`src/rtl/video_layer_compositor_if.sv`:
```
// Pixel-stream bundle shared by the layer generators, the compositor and the HDMI encoder.
// The compositor takes the slave side; the generator/encoder side takes master.
interface video_layer_compositor_if #(
  parameter int NUM_LAYERS = 4,
  parameter int COORDSPC   = 16,
  parameter int COLSPC     = 10
);
  logic                         video_enable;
  logic                         vsync;
  logic                         hsync;
  logic                         frame_start;
  logic                         line_start;
  logic [COORDSPC-1:0]          sx;
  logic [COORDSPC-1:0]          sy;
  logic [NUM_LAYERS*COLSPC-1:0] layer_red;
  logic [NUM_LAYERS*COLSPC-1:0] layer_green;
  logic [NUM_LAYERS*COLSPC-1:0] layer_blue;
  logic [NUM_LAYERS-1:0]        layer_en;
  logic [NUM_LAYERS-1:0]        layer_blend;
  logic [COLSPC-1:0]            red;
  logic [COLSPC-1:0]            green;
  logic [COLSPC-1:0]            blue;
  logic                         out_de;
  logic                         out_vsync;
  logic                         out_hsync;
  logic                         out_frame_start;
  logic                         out_line_start;

  modport master (
    output video_enable, vsync, hsync, frame_start, line_start, sx, sy,
           layer_red, layer_green, layer_blue, layer_en, layer_blend,
    input  red, green, blue, out_de, out_vsync, out_hsync, out_frame_start, out_line_start
  );

  modport slave (
    input  video_enable, vsync, hsync, frame_start, line_start, sx, sy,
           layer_red, layer_green, layer_blue, layer_en, layer_blend,
    output red, green, blue, out_de, out_vsync, out_hsync, out_frame_start, out_line_start
  );
endinterface

```
`src/rtl/video_layer_compositor.sv`:
```
// N-layer keyed pixel compositor, bottom-up registered pipeline with LAT = NUM_LAYERS.
// Optional 50% blend per layer is enabled by defining VIDEO_COMPOSITOR_BLEND_EN.
module video_layer_compositor #(
  parameter int                  NUM_LAYERS = 4,
  parameter int                  COORDSPC   = 16,
  parameter int                  COLSPC     = 10,
  parameter logic [COLSPC-1:0]   TRANSP_KEY = '0,
  parameter logic [3*COLSPC-1:0] BG_COLOR   = '0
) (
  input  logic                      video_clk_pix,
  input  logic                      video_rst,
  video_layer_compositor_if.slave   bus
);
  localparam int                  CW   = 3 * COLSPC;
  localparam logic [CW-1:0]       KEY3 = {3{TRANSP_KEY}};
`ifdef VIDEO_COMPOSITOR_BLEND_EN
  localparam int                  EW   = CW + 2;
`else
  localparam int                  EW   = CW + 1;
`endif

`ifdef VIDEO_COMPOSITOR_BLEND_EN
  function automatic logic [CW-1:0] blend_rgb(input logic [CW-1:0] a, input logic [CW-1:0] b);
    logic [COLSPC:0] sum;
    logic [CW-1:0]   res;
    res = '0;
    for (int c = 0; c < 3; c++) begin
      sum = {1'b0, a[c*COLSPC +: COLSPC]} + {1'b0, b[c*COLSPC +: COLSPC]};
      res[c*COLSPC +: COLSPC] = sum[COLSPC:1];
    end
    return res;
  endfunction
`endif

  logic [NUM_LAYERS-1:0] en_shadow_r;
  logic [NUM_LAYERS-1:0] en_eff_s;
  logic [CW-1:0]         acc_r  [NUM_LAYERS];
  logic [CW-1:0]         next_s [NUM_LAYERS];
  logic [4:0]            sync_r [NUM_LAYERS];

  logic [COORDSPC-1:0]   unused_coord_s;
  assign unused_coord_s = bus.sx ^ bus.sy;
`ifndef VIDEO_COMPOSITOR_BLEND_EN
  logic [NUM_LAYERS-1:0] unused_blend_s;
  assign unused_blend_s = bus.layer_blend;
`endif

  // Mask in force for the entering pixel; the frame_start pixel already sees the new mask.
  always_comb begin
    if (bus.frame_start) begin
      en_eff_s = bus.layer_en;
    end else begin
      en_eff_s = en_shadow_r;
    end
  end

  // Enable shadow, reloaded only on frame_start so a frame never tears.
  always_ff @(posedge video_clk_pix) begin
    if (video_rst) begin
      en_shadow_r <= '1;
    end else if (bus.frame_start) begin
      en_shadow_r <= bus.layer_en;
    end else begin
      en_shadow_r <= en_shadow_r;
    end
  end

  for (genvar k = 0; k < NUM_LAYERS; k++) begin : g_layer
    logic [CW-1:0] rgb_s;
    logic [CW-1:0] prev_s;
    logic          opq_s;
    logic [EW-1:0] ent_s;
    logic [EW-1:0] tap_s;

    assign rgb_s = {bus.layer_red[k*COLSPC +: COLSPC],
                    bus.layer_green[k*COLSPC +: COLSPC],
                    bus.layer_blue[k*COLSPC +: COLSPC]};
    // Opacity folds in blanking, so a blanked pixel leaves every layer transparent.
    assign opq_s = bus.video_enable && en_eff_s[k] && (rgb_s != KEY3);
`ifdef VIDEO_COMPOSITOR_BLEND_EN
    assign ent_s = {((k == 0) ? 1'b0 : bus.layer_blend[k]), opq_s, rgb_s};
`else
    assign ent_s = {opq_s, rgb_s};
`endif

    if (k == 0) begin : g_base
      assign tap_s  = ent_s;
      assign prev_s = bus.video_enable ? BG_COLOR : {CW{1'b0}};
    end else begin : g_stack
      logic [EW-1:0] dly_r [k];

      // Layer k waits k cycles so it meets the accumulator of layer k-1 for the same pixel.
      always_ff @(posedge video_clk_pix) begin
        if (video_rst) begin
          for (int j = 0; j < k; j++) begin
            dly_r[j] <= '0;
          end
        end else begin
          dly_r[0] <= ent_s;
          for (int j = 1; j < k; j++) begin
            dly_r[j] <= dly_r[j-1];
          end
        end
      end

      assign tap_s  = dly_r[k-1];
      assign prev_s = acc_r[k-1];
    end

`ifdef VIDEO_COMPOSITOR_BLEND_EN
    assign next_s[k] = !tap_s[CW] ? prev_s :
                       (tap_s[CW+1] ? blend_rgb(tap_s[CW-1:0], prev_s) : tap_s[CW-1:0]);
`else
    assign next_s[k] = tap_s[CW] ? tap_s[CW-1:0] : prev_s;
`endif
  end

  // Composition accumulators, bottom layer first; the last one is the output pixel.
  always_ff @(posedge video_clk_pix) begin
    for (int k = 0; k < NUM_LAYERS; k++) begin
      if (video_rst) begin
        acc_r[k] <= '0;
      end else begin
        acc_r[k] <= next_s[k];
      end
    end
  end

  // Timing signals ride a LAT-deep shift register alongside the pixels.
  always_ff @(posedge video_clk_pix) begin
    if (video_rst) begin
      for (int i = 0; i < NUM_LAYERS; i++) begin
        sync_r[i] <= 5'b00000;
      end
    end else begin
      sync_r[0] <= {bus.video_enable, bus.vsync, bus.hsync, bus.frame_start, bus.line_start};
      for (int i = 1; i < NUM_LAYERS; i++) begin
        sync_r[i] <= sync_r[i-1];
      end
    end
  end

  assign bus.red             = acc_r[NUM_LAYERS-1][2*COLSPC +: COLSPC];
  assign bus.green           = acc_r[NUM_LAYERS-1][COLSPC +: COLSPC];
  assign bus.blue            = acc_r[NUM_LAYERS-1][0 +: COLSPC];
  assign bus.out_de          = sync_r[NUM_LAYERS-1][4];
  assign bus.out_vsync       = sync_r[NUM_LAYERS-1][3];
  assign bus.out_hsync       = sync_r[NUM_LAYERS-1][2];
  assign bus.out_frame_start = sync_r[NUM_LAYERS-1][1];
  assign bus.out_line_start  = sync_r[NUM_LAYERS-1][0];
endmodule
```
`src/flat_wrapper.sv`:
```
// flat-port wrapper written by rule: the top's interface ports become plain ports
module video_layer_compositor_flat 
#(
  parameter int                  NUM_LAYERS = 4,
  parameter int                  COORDSPC   = 16,
  parameter int                  COLSPC     = 10,
  parameter logic [COLSPC-1:0]   TRANSP_KEY = '0,
  parameter logic [3*COLSPC-1:0] BG_COLOR   = '0
)
  (video_clk_pix, video_rst, bus_video_enable, bus_vsync, bus_hsync, bus_frame_start, bus_line_start, bus_sx, bus_sy, bus_layer_red, bus_layer_green, bus_layer_blue, bus_layer_en, bus_layer_blend, bus_red, bus_green, bus_blue, bus_out_de, bus_out_vsync, bus_out_hsync, bus_out_frame_start, bus_out_line_start);
  video_layer_compositor_if #(.NUM_LAYERS(NUM_LAYERS), .COORDSPC(COORDSPC), .COLSPC(COLSPC)) bus_i ();
  input  logic video_clk_pix;
  input  logic video_rst;
  input wire logic [$bits(bus_i.video_enable)-1:0] bus_video_enable;
  input wire logic [$bits(bus_i.vsync)-1:0] bus_vsync;
  input wire logic [$bits(bus_i.hsync)-1:0] bus_hsync;
  input wire logic [$bits(bus_i.frame_start)-1:0] bus_frame_start;
  input wire logic [$bits(bus_i.line_start)-1:0] bus_line_start;
  input wire logic [$bits(bus_i.sx)-1:0] bus_sx;
  input wire logic [$bits(bus_i.sy)-1:0] bus_sy;
  input wire logic [$bits(bus_i.layer_red)-1:0] bus_layer_red;
  input wire logic [$bits(bus_i.layer_green)-1:0] bus_layer_green;
  input wire logic [$bits(bus_i.layer_blue)-1:0] bus_layer_blue;
  input wire logic [$bits(bus_i.layer_en)-1:0] bus_layer_en;
  input wire logic [$bits(bus_i.layer_blend)-1:0] bus_layer_blend;
  output wire logic [$bits(bus_i.red)-1:0] bus_red;
  output wire logic [$bits(bus_i.green)-1:0] bus_green;
  output wire logic [$bits(bus_i.blue)-1:0] bus_blue;
  output wire logic [$bits(bus_i.out_de)-1:0] bus_out_de;
  output wire logic [$bits(bus_i.out_vsync)-1:0] bus_out_vsync;
  output wire logic [$bits(bus_i.out_hsync)-1:0] bus_out_hsync;
  output wire logic [$bits(bus_i.out_frame_start)-1:0] bus_out_frame_start;
  output wire logic [$bits(bus_i.out_line_start)-1:0] bus_out_line_start;
  assign bus_i.video_enable = bus_video_enable;
  assign bus_i.vsync = bus_vsync;
  assign bus_i.hsync = bus_hsync;
  assign bus_i.frame_start = bus_frame_start;
  assign bus_i.line_start = bus_line_start;
  assign bus_i.sx = bus_sx;
  assign bus_i.sy = bus_sy;
  assign bus_i.layer_red = bus_layer_red;
  assign bus_i.layer_green = bus_layer_green;
  assign bus_i.layer_blue = bus_layer_blue;
  assign bus_i.layer_en = bus_layer_en;
  assign bus_i.layer_blend = bus_layer_blend;
  assign bus_red = bus_i.red;
  assign bus_green = bus_i.green;
  assign bus_blue = bus_i.blue;
  assign bus_out_de = bus_i.out_de;
  assign bus_out_vsync = bus_i.out_vsync;
  assign bus_out_hsync = bus_i.out_hsync;
  assign bus_out_frame_start = bus_i.out_frame_start;
  assign bus_out_line_start = bus_i.out_line_start;
  video_layer_compositor #(.NUM_LAYERS(NUM_LAYERS), .COORDSPC(COORDSPC), .COLSPC(COLSPC), .TRANSP_KEY(TRANSP_KEY), .BG_COLOR(BG_COLOR)) u_core (.video_clk_pix(video_clk_pix), .video_rst(video_rst), .bus(bus_i));
endmodule
```
`config.mk`:
```
export PLATFORM = ihp-sg13g2
export DESIGN_NAME = video_layer_compositor_flat
export DESIGN_NICKNAME = d
export VERILOG_FILES = /design/src/rtl/video_layer_compositor_if.sv /design/src/rtl/video_layer_compositor.sv /design/src/flat_wrapper.sv
export SDC_FILE = /design/constraint.sdc
export NUM_CORES = 1
export LEC_CHECK = 0
export ABC_CLOCK_PERIOD_IN_PS = 800
export CAP_MARGIN = 20
export CORE_ASPECT_RATIO = 1.4
export CORE_MARGIN = 20
export CORE_UTILIZATION = 40
export DETAILED_ROUTE_END_ITERATION = 10
export DONT_BUFFER_PORTS = 1
export PLACE_DENSITY_LB_ADDON = 0.15
export SYNTH_ARGS = -nofsm -noshare
export SYNTH_HDL_FRONTEND = slang
export SYNTH_SLANG_ARGS = --single-unit
```
`constraint.sdc`:
```
create_clock -name video_clk_pix -period 0.8 [get_ports video_clk_pix]
set_input_delay 0.04 -clock video_clk_pix [delete_from_list [all_inputs] [get_ports video_clk_pix]]
set_output_delay 0.04 -clock video_clk_pix [all_outputs]
set_load 0.005 [all_outputs]
```
# Word-level counts from Yosys, hierarchy flattened
# Memory sizes are Yosys's and may differ from the RTL's.
# Index checks and enable logic that the tools add are counted.
# totals
inputBits	167
mem_bits_rw	326
latchBits	0
mem_bits_ro	0
reg_bits	4
n_memories	5
word_cells	55
output_inout_bits	35
# op_classes
n_div	0
magnitude_cmp	0
n_reduce_logical	13
eq_ne	0
add_sub_neg	0
muxes	23
n_shift	0
mul	0
bitwise	13
# mem_list
name	words	width	read_ports	rd_ports_with_merged_regs	write_ports	line	source
u_core.acc_r	4	30	4	0	4	video_layer_compositor.sv:37	logic [CW-1:0] acc_r [NUM_LAYERS];
u_core.g_layer[3].g_stack.dly_r	3	31	3	0	3	video_layer_compositor.sv:90	logic [EW-1:0] dly_r [k];
u_core.g_layer[2].g_stack.dly_r	2	31	2	0	2	video_layer_compositor.sv:90	
u_core.g_layer[1].g_stack.dly_r	1	31	1	0	1	video_layer_compositor.sv:90	
u_core.sync_r	4	5	4	0	4	video_layer_compositor.sv:39	logic [4:0] sync_r [NUM_LAYERS];
# op_table
op	count
$mux 30	8
$mux 31	6
$reduce_bool 30->1	4
$reduce_or 31->1	1
$mux 5	4
$or 1x1->1	13
$logic_and 1x1->1	8
$mux 1	4
$mux 4	1

# Logic depth before layout (Yosys ltp)
# Gate-level depths: netlist of the first run.
# depth
word_depth	5
ltp_mapped	6
depth_no_buf	3

# Worst setup path before layout of the first run
# OpenSTA, ideal clock, no wires.
# synth_path
kind	flip-flop to flip-flop
from	register u_core.en_shadow_r[0]
to	memory u_core.acc_r[0][0] (netlist name)
arrival_ns	0.574
required_time_ns	0.684
path_stages_with_launch	6
path_buffers	2
setup_ns	0.116
setup_slack_ns	0.110
period_less_slack_ns	0.690
cell_sequence	dfrbpq_1 -> mux2_1 -> and2_1 -> buf_8 -> buf_8 -> and2_1
# synth_rtl
item	line	source
start, declared	video_layer_compositor.sv:35	logic [NUM_LAYERS-1:0] en_shadow_r;
start signal, assigned	video_layer_compositor.sv:62	en_shadow_r <= bus.layer_en;
start signal, assigned	video_layer_compositor.sv:64	en_shadow_r <= en_shadow_r;
end, declared	video_layer_compositor.sv:37	

==> results of run 1 <==
## final timing paths
path	endpoint	startpoint	slack, ns	cells after the start
max	u_core.acc_r[0][5]	u_core.en_shadow_r[0]	-0.04	6
min	u_core.g_layer[3].g_stack.dly_r[0][52]	video_rst	-0.17	1
max reg2reg	u_core.acc_r[0][5]	u_core.en_shadow_r[0]	-0.04	6
min reg2reg	u_core.g_layer[3].g_stack.dly_r[0][79]	u_core.g_layer[3].g_stack.dly_r[0][48]	0.25	1
## metrics by stage
step	cells	setup TNS (ns)	power, mW
after floorplan	1297	0	24.0
after global placement	1261	-0.277	24.0
after detailed placement	1262	-1.62	24.0
after CTS	1592	-0.554	39.2
after global routing	1591	-1.79	40.0
final	1591	-0.314	39.0
## registers in the layout, indices dropped and copies added, names as in the netlist
name and count:
u_core.sync_r 20, u_core.acc_r 120, u_core.en_shadow_r 4, u_core.g_layer.g_stack.dly_r 186
## power by group through the flow
stage	Clock, mW	Sequential (mW)	Combinational (mW)
6_report	14.3	23.1	1.60
3_5_place_dp	0	23.3	0.749
5_1_grt	15.2	23.1	1.75
3_3_place_gp	0	23.3	0.739
4_1_cts	14.6	23.1	1.52
2_1_floorplan	0	23.2	0.745
## cell usage in the layout (no fill, tap or decap), types with 21 or more instances in the layout
cell	count
tiehi	330
dfrbpq_1	328
dlygate4sd3_1	267
nor2b_1	202
nand2_1	93
a21oi_1	93
nand2b_1	90
buf_16	51
and2_1	30
buf_1	27
buf_8	22
nor4_1	21
## layout make-up
type                       instances  area [µm²]  share of cell area
timing repair buffer             325        5110               0.165
tie                              330        2400              0.0772
clock buffer                      58        2430              0.0785
multi-input combinational        548        4910               0.158
sequential                       330       16200               0.521
## cells in the mapped netlist, drive strengths merged
| master | instances | area share |
|---|---|---|
| dfrbpq | 330 | 0.74 |
| nor4 | 21 | 0.010 |
| nor2 | 3 | 0.0010 |
| nand2b | 90 | 0.037 |
| or2 | 4 | 0.0017 |
| buf | 89 | 0.034 |
| and2 | 31 | 0.013 |
| and4 | 6 | 0.0040 |
| nor2b | 203 | 0.085 |
| a21oi | 93 | 0.039 |
| nand2 | 93 | 0.031 |
| tiehi | 1 | 0.00033 |
| mux2 | 4 | 0.0033 |
## cells by family (layout without fill, tap and decap cells)
family,after synthesis,in the layout,synth area share
AOI/OAI and AO/OA,93,93,0.0386
buffers and inverters,89,383,0.0343
DFF,330,330,0.741
muxes,4,4,0.00332
other,1,330,0.000332
and+or+nand+nor,451,451,0.183
## what timing repair did
action | in CTS | in global routing
resized for setup | 6 | 6
pin swaps | 3 | 0
setup buffers | 7 | 0
hold buffers | 266 | 7
endpoints found under the hold margin | 300 | 21
setup endpoints to repair | 26 | 63
## layer usage
layer | up-vias | routed length [µm] | GRT usage
Metal5 | - | 0 | 0
Metal4 | 0 | 433 | 0.000692
Metal3 | 35 | 15400 | 0.0962
Metal2 | 2919 | 21500 | 0.171
Metal1 | 4228 | - | -
==> impl_metrics.tcl, run 1 <==
set metrics [dict create \
    grt_pass1_wl_um 54800 \
    clock_sinks 330 \
    routed_wl_um 37300 \
    timing.critical_path.buf_inv 3 \
    gr-usage-all-layers 0.0650 \
    critPathArrivalTime_ns 1.04 \
    fin_area_um2 31000 \
    pwr-share-clk 0.368 \
    root_buffer "buf_8" \
    dr_total_vias 7182 \
    drive_gt1_frac 0.0585 \
    internal-power_mw 33.7 \
    io_buffers 0 \
    finalCoreUtilization 0.578 \
    worst_pin_slew_ns 0.455 \
    io_pins 202 \
    setup_viol 15 \
    p_sw_mw 5.31 \
    crit_top_cell "buf_16" \
    fp.dieW_um 237 \
    drv_fanout 3 \
    maxCapViolations 0 \
    cp_data_required_time_ns 1.00 \
    cts_tree "built" \
    dieArea_um2 75100 \
    syn_avg_cell_area_um2 22.6 \
    swShare 0.136 \
    crit_path_start_kind "flop" \
    hp-class "input port to flop" \
    via_per_inst 4.51 \
    yosysSeqAreaShare 0.741 \
    syn-cell-area_um2 21800 \
    synth-seq-cells 330 \
    clkLatencyLatePin_ns 0.32 \
    clockBufferDepth 3 \
    hpwlAfterDp_um 23500 \
    grt_max_degree 298 \
    p_comb_frac 0.041 \
    drt-wirelength-per-cell_um 23.5 \
    p_leak_nw 1680 \
    worst_path_max_delay_cell "dfrbpq_1" \
    postLayoutSetupSlackWorst_ns -0.0395 \
    core-area_um2 53700 \
    ys_types 16 \
    synth_cells 968 \
    status "finished, violations left" \
    die_h_um 316 \
    dpl_cell_area_um2 24100 \
    maxSlewViolCount 0 \
    relSlewSlack 0.818 \
    rows 72 \
    final_nets 1753 \
    drc 0 \
    dp_slack_ns -0.172 \
    fin_crit_sh 1.05 \
    htree_levels 3 \
    end_kind "flop" \
    holdWs_ns -0.165 \
    max_freq_mhz 1190 \
    seq_power_share 0.591 \
    vdd_drop_max_v 0.0291 \
    start_util 0.407 \
    antenna_cells 0 \
    n_tap_cell 0 \
    cts_buffers 51 \
    rsz0062_at_grt "true" \
    fill_cells 2620 \
    clkTransAtPathRegs_ns 0.03 \
    gp_congestion 0.554 \
    fin_crit_ns 0.840 \
    final_antenna_net_count 0 \
    worst-setup-path-type "flop to flop" \
    yosysWarnings 2 \
    drt_iter0_drc 250 \
    cp_slowest_stage_delay_ns 0.17 \
    first_global_vias 7631 \
    path_delay_family "buffers and inverters" \
    hold_viol 110 \
    grt-ovfl-total 0 \
    firstDrtPassIters 4 \
    finClkSkew_ns 0.00692 \
    powerDensity_nw_per_um2 1260 \
    cp_max_fo 8 \
    violations "negative hold slack, max-fanout violations, negative setup slack" \
    synthToLayoutAreaGrowth_pct 42.1 \
    crit_chain "mux2_1 > and2_2 > buf_8 > buf_16 > buf_16 > and2_1" \
    antenna_found_initial 1 \
]
No activity file was read; power rests on OpenSTA's default activity.
==> run 2: changes to the inputs <==
--- a/config.mk
+++ b/config.mk
@@ -6,12 +6,12 @@
 export NUM_CORES = 1
 export LEC_CHECK = 0
 export ABC_CLOCK_PERIOD_IN_PS = 800
+export BUFFER_PORTS_ARGS = -buffer_cell sg13g2_buf_1
 export CAP_MARGIN = 20
 export CORE_ASPECT_RATIO = 1.4
 export CORE_MARGIN = 20
 export CORE_UTILIZATION = 40
 export DETAILED_ROUTE_END_ITERATION = 10
-export DONT_BUFFER_PORTS = 1
 export PLACE_DENSITY_LB_ADDON = 0.15
 export SYNTH_ARGS = -nofsm -noshare
 export SYNTH_HDL_FRONTEND = slang
==> run 2 against run 1 <==
  * The flow finishes with violations (negative setup slack)
  * Clock power about the same
  * Maximum frequency increased by 1.7%
  * Sequential cell count unchanged
  * Clock skew increased by 0.0017 ns
  * Setup slack improved by 0.014 ns
  * Critical endpoint is now u_core.g_layer[1].g_stack.dly_r[0][30]
  * Largest cell class unchanged
==> impl_metrics.tcl, run 2 (synthesis gave the netlist of run 1 again) <==
set metrics [dict create \
    status "finished, violations left" \
    violations "negative setup slack" \
    clkTransAtPathRegs_ns 0.02 \
    worst_pin_slew_ns 0.295 \
    antenna_found_initial 0 \
    drt_iter0_drc 251 \
    clock_sinks 330 \
    total_power_mw 39.0 \
    setup_viol 1 \
    fin_crit_ns 0.825 \
    n_tap_cell 0 \
    maxCapViolations 0 \
    reg_top3 "u_core.g_layer.g_stack.dly_r (186), u_core.acc_r (120), u_core.sync_r (20)" \
    maxSlewViolCount 0 \
    dieArea_um2 75100 \
    hp-class "input port to flop" \
    holdWs_ns 0.0421 \
    routed_wl_um 35700 \
    rows 72 \
    max_freq_mhz 1210 \
    htree_levels 3 \
    io_buffers 165 \
    firstDrtPassIters 4 \
    first_global_vias 7913 \
    cts_buffers 51 \
    regMostFlops "u_core.g_layer.g_stack.dly_r" \
    dr_total_vias 7377 \
    cts_tree "built" \
    gp_congestion 0.547 \
    finClkSkew_ns 0.00857 \
    drt-wirelength-per-cell_um 21.3 \
    rsz0062_at_grt "true" \
    hpwlAfterDp_um 26400 \
    grt-ovfl-total 0 \
    clkLatencyLatePin_ns 0.32 \
    crit_path_start_kind "input port" \
    relSlewSlack 0.882 \
    vdd_drop_max_v 0.0141 \
    p_leak_nw 1660 \
    root_buffer "buf_8" \
    postLayoutSetupSlackWorst_ns -0.0252 \
    gr-usage-all-layers 0.0640 \
    start_util 0.407 \
    critPathArrivalTime_ns 1.02 \
    grt_pass1_wl_um 54500 \
    io_pins 202 \
    drive_gt1_frac 0.0866 \
    synthToLayoutAreaGrowth_pct 40.7 \
    final_antenna_net_count 0 \
    drv_fanout 0 \
    powerDensity_nw_per_um2 1270 \
    cp_data_required_time_ns 1.00 \
    final_nets 1837 \
    cp_max_fo 2 \
    fp.dieW_um 237 \
    worst-setup-path-type "input port to flop" \
    end_kind "flop" \
    largest_reg_flops 186 \
    rr_worst_depth 5 \
    antenna_cells 0 \
    grt_max_degree 9 \
    fill_cells 2728 \
    holdPathStages 3 \
    final_common_cell "tiehi" \
    clockBufferDepth 3 \
    hold_viol 0 \
    drc 0 \
    final_cell_mix "tiehi, dfrbpq_1, buf_1, nor2b_1, dlygate4sd3_1" \
    core-area_um2 53700 \
    die_h_um 316 \
    fin_crit_sh 1.03 \
    via_per_inst 4.40 \
]
==> run 2: cell types whose count changed in the layout (fill, tap and decap cells not counted), sizes merged <==
cell / before / now
buf: 116 / 339
dlygate4sd3: 267 / 128
==> run 2: path summary, 6_finish.rpt <==
path	start	endpoint	slack [ns]
max reg2reg	u_core.en_shadow_r[0]	u_core.acc_r[0][23]	0
min reg2reg	u_core.g_layer[3].g_stack.dly_r[0][50]	u_core.g_layer[3].g_stack.dly_r[0][81]	0.25
max	bus_layer_green[11]	u_core.g_layer[1].g_stack.dly_r[0][30]	-0.03
min	video_rst	u_core.sync_r[0][4]	0.04
==> run 2: critical path: stages <==
cell,delay [ns]
dlygate4sd3_1,0.37
buf_1,0.08
nor4_1,0.15
buf_1,0.16
and4_1,0.17
a21oi_1,0.05
==> run 2: area by class of cell <==
| type | count | area (µm²) | share of cell area |
|---|---|---|---|
| sequential | 330 | 16200 | 0.526 |
| timing repair buffer | 409 | 4700 | 0.153 |
| clock buffer | 58 | 2430 | 0.0792 |
| multi-input combinational | 548 | 5030 | 0.164 |
| tie | 330 | 2400 | 0.0779 |
==> run 2: per-stage QoR <==
step	TNS, ns	util	worst slack (ns)	cells	instance area, µm²
finish	-0.0252	0.572	-0.0252	1675	30700
global route	-1.19	0.572	-0.0603	1675	30700
CTS	-0.529	0.569	-0.0321	1675	30500
detailed placement	-2.95	0.484	-0.245	1488	26000
global placement	-0.0865	0.483	-0.0676	1483	26000
floorplan	0	-	0.110	1297	24200
==> run 2: routing by layer <==
metal,GRT usage,wire length (µm),share of wire,up-vias
Metal4,0.000576,375,0.010,0
Metal2,0.167,20800,0.58,2919
Metal3,0.0957,14600,0.41,50
Metal1,-,-,-,4408
Metal5,0,0,0,-
==> run 2: report_power, final <==
group | switching (mW) | internal, mW | total [mW]
registers | 0.0888 | 23.0 | 23.1
clock network | 4.60 | 9.67 | 14.3
logic | 0.707 | 0.967 | 1.67
total | 5.39 | 33.6 | 39.0
==> run 2: timing repair <==
item | 4_1_cts | 5_1_grt
pin swaps | 19 | 1
endpoints found under the setup margin | 33 | 50
hold endpoints to repair | 130 | 0
setup buffers | 1 | 0
resized for setup | 3 | 24
hold buffers | 128 | 0
gates cloned | 0 | 0
==> run 3: changes to the inputs <==
--- a/config.mk
+++ b/config.mk
@@ -5,12 +5,13 @@
 export SDC_FILE = /design/constraint.sdc
 export NUM_CORES = 1
 export LEC_CHECK = 0
-export ABC_CLOCK_PERIOD_IN_PS = 800
+export ABC_CLOCK_PERIOD_IN_PS = 900
 export BUFFER_PORTS_ARGS = -buffer_cell sg13g2_buf_1
 export CAP_MARGIN = 20
 export CORE_ASPECT_RATIO = 1.4
 export CORE_MARGIN = 20
 export CORE_UTILIZATION = 40
+export CTS_CLUSTER_DIAMETER = 120
 export DETAILED_ROUTE_END_ITERATION = 10
 export PLACE_DENSITY_LB_ADDON = 0.15
 export SYNTH_ARGS = -nofsm -noshare
==> constraint.sdc (replaced) <==
create_clock -name video_clk_pix -period 0.9 [get_ports video_clk_pix]
set_input_delay 0.045 -clock video_clk_pix [delete_from_list [all_inputs] [get_ports video_clk_pix]]
set_output_delay 0.045 -clock video_clk_pix [all_outputs]
set_load 0.005 [all_outputs]
==> run 3 against run 2 <==
  * Via count up 0.39%
  * Core utilization down 0.73 points
  * Die area is the same
  * Combinational power shrank 17%
  * Final cell count is 0.18% higher
  * Register-to-register slack better by 0.10 ns
  * Non-clock buffer count grew 3
  * First-iteration DRC count fell by 7.6%
  * Critical path depth did not move
  * The flow now finishes without violations
  * Largest power group unchanged
  * Critical path type unchanged
  * Sequential share of layout area grew 0.66 points
  * Global-route usage is 0.18 points lower
==> impl_metrics.tcl, run 3 (synthesis gave the netlist of run 1 again) <==
set metrics [dict create \
    reg_top3 "u_core.g_layer.g_stack.dly_r (186), u_core.acc_r (120), u_core.sync_r (20)" \
    holdPathStages 3 \
    rows 72 \
    critPathArrivalTime_ns 1.08 \
    start_util 0.407 \
    firstDrtPassIters 4 \
    gr-usage-all-layers 0.0622 \
    dr_total_vias 7406 \
    dpl.cell_count 1491 \
    p_comb_frac 0.040 \
    fp.dieW_um 237 \
    drt_iter0_drc 232 \
    hold_viol 0 \
    clock_sinks 330 \
    clkLatencyLatePin_ns 0.32 \
    root_buffer "buf_8" \
    drv_fanout 0 \
    cts_buffers 51 \
    min_from "bus_frame_start" \
    cp_max_fo 2 \
    n_tap_cell 0 \
    clkTransAtPathRegs_ns 0.03 \
    internal-power_mw 29.8 \
    final_antenna_net_count 0 \
    end_kind "flop" \
    total_power_mw 34.5 \
    wl_metal4_um 611 \
    cp_data_required_time_ns 1.10 \
    seq_power_share 0.594 \
    final_cell_mix "dfrbpq_1, tiehi, buf_1, nor2b_1, dlygate4sd3_1" \
    relSlewSlack 0.895 \
    fin_crit_ns 0.884 \
    finalSetupTns_ns 0 \
    post-cts-setup-buffers 0 \
    max_freq_mhz 1130 \
    grt-ovfl-total 0 \
    p_sw_mw 4.72 \
    synthToLayoutAreaGrowth_pct 39.0 \
    r2r_slack_ns 0.10 \
    die_h_um 316 \
    worst-setup-path-type "input port to flop" \
    rr_worst_depth 5 \
    io_buffers 165 \
    antenna_cells 0 \
    io_pins 202 \
    timing.critical_path.buf_inv 3 \
    routed_wl_um 34700 \
    crit_path_start_kind "input port" \
    setup_viol 0 \
    via_per_inst 4.41 \
    finClkSkew_ns 0.00709 \
    worst_path_max_delay_cell "dlygate4sd3_1" \
    crit_top_cell "buf_1" \
    final_cell_count_no_fill 1678 \
    metal3_length_um 14300 \
    top_layer "Metal4" \
    maxCapViolations 0 \
    worstHoldEndpoint "u_core.en_shadow_r[0]" \
    drt-wirelength-per-cell_um 20.7 \
    reg2reg_from "u_core.en_shadow_r[0]" \
    vdd_drop_max_v 0.0243 \
    maxSlewViolCount 0 \
    rsz0062_at_grt "false" \
    dieArea_um2 75100 \
    antenna_found_initial 0 \
    worst_pin_slew_ns 0.264 \
    grt_max_degree 9 \
    wl_metal2_um 19800 \
    gp_congestion 0.547 \
    crit_chain "dlygate4sd3_1 > buf_1 > nor4_1 > buf_1 > and4_1 > a21oi_1" \
    powerDensity_nw_per_um2 1140 \
    fin_crit_sh 0.983 \
    fill_cells 2729 \
    grt_pass1_wl_um 53000 \
    timing.rr.end "u_core.acc_r[0][14]" \
    cts_tree "built" \
    path_delay_family "buffers and inverters" \
    regMostFlops "u_core.g_layer.g_stack.dly_r" \
    clockBufferDepth 3 \
    largest_reg_flops 186 \
    hpwlAfterDp_um 26200 \
    core-area_um2 53700 \
    htree_levels 3 \
    drive_gt1_frac 0.0536 \
    swShare 0.137 \
    pwr-share-clk 0.366 \
    drc 0 \
    p_leak_nw 1680 \
    hp-class "input port to flop" \
    status "finished clean" \
    final_nets 1840 \
    cp_slowest_stage_delay_ns 0.38 \
    first_global_vias 7959 \
]
run 3: power groups by stage:
stage	Sequential, mW	Clock, mW	Combinational, mW
2_1_floorplan	20.6	0	0.663
3_3_place_gp	20.7	0	1.02
3_5_place_dp	20.7	0	1.03
4_1_cts	20.5	12.9	1.38
5_1_grt	20.5	13.4	1.55
6_report	20.5	12.6	1.39
run 3: worst max-delay path by stage:
stage	slack, ns	startpoint	end	cells after the start
floorplan	0.21	u_core.en_shadow_r[0]	u_core.acc_r[0][0]	5
detailed placement	-0.09	video_rst	u_core.acc_r[0][34]	6
global placement	0.005	bus_layer_blue[23]	u_core.g_layer[2].g_stack.dly_r[0][30]	5
finish	0.02	bus_layer_blue[33]	u_core.g_layer[3].g_stack.dly_r[0][30]	6
CTS	0.01	bus_layer_green[28]	u_core.g_layer[2].g_stack.dly_r[0][30]	6
global route	0.007	bus_layer_blue[33]	u_core.g_layer[3].g_stack.dly_r[0][30]	6
run 3: area by class of cell:
class / count / area (µm²) / area share
multi-input combinational: 548 / 4920 / 0.162
timing repair buffer: 412 / 4420 / 0.146
sequential: 330 / 16200 / 0.533
clock buffer: 58 / 2430 / 0.0803
tie: 330 / 2400 / 0.0789
run 3: through the flow:
step           setup slack (ns)  area [µm²]  hold slack (ns)   util
3_5_place_dp            -0.0863       25800            0.190  0.480
4_1_cts                  0.0127       30300          0.00206  0.565
3_3_place_gp            0.00482       25800            0.191  0.480
5_1_grt                 0.00670       30300           0.0124  0.565
6_report                 0.0156       30300           0.0373  0.565
2_1_floorplan             0.210       24200            0.132      -
run 3: worst min-delay path, stage by stage:
cell,delay [ns]
buf_1,0.07
mux2_1,0.11
or2_1,0.07
run 3: repair_timing:
| action | in CTS | in global routing |
|---|---|---|
| endpoints found under the setup margin | 0 | 4 |
| resized for setup | 0 | 2 |
| hold buffers | 129 | 0 |
| endpoints found under the hold margin | 128 | 0 |
run 3: routing by layer:
| metal | vias to the layer above | global-route usage |
|---|---|---|
| Metal3 | 72 | 0.0943 |
| Metal4 | 0 | 0 |
| Metal1 | 4431 | - |
| Metal5 | - | 0 |
| Metal2 | 2903 | 0.161 |
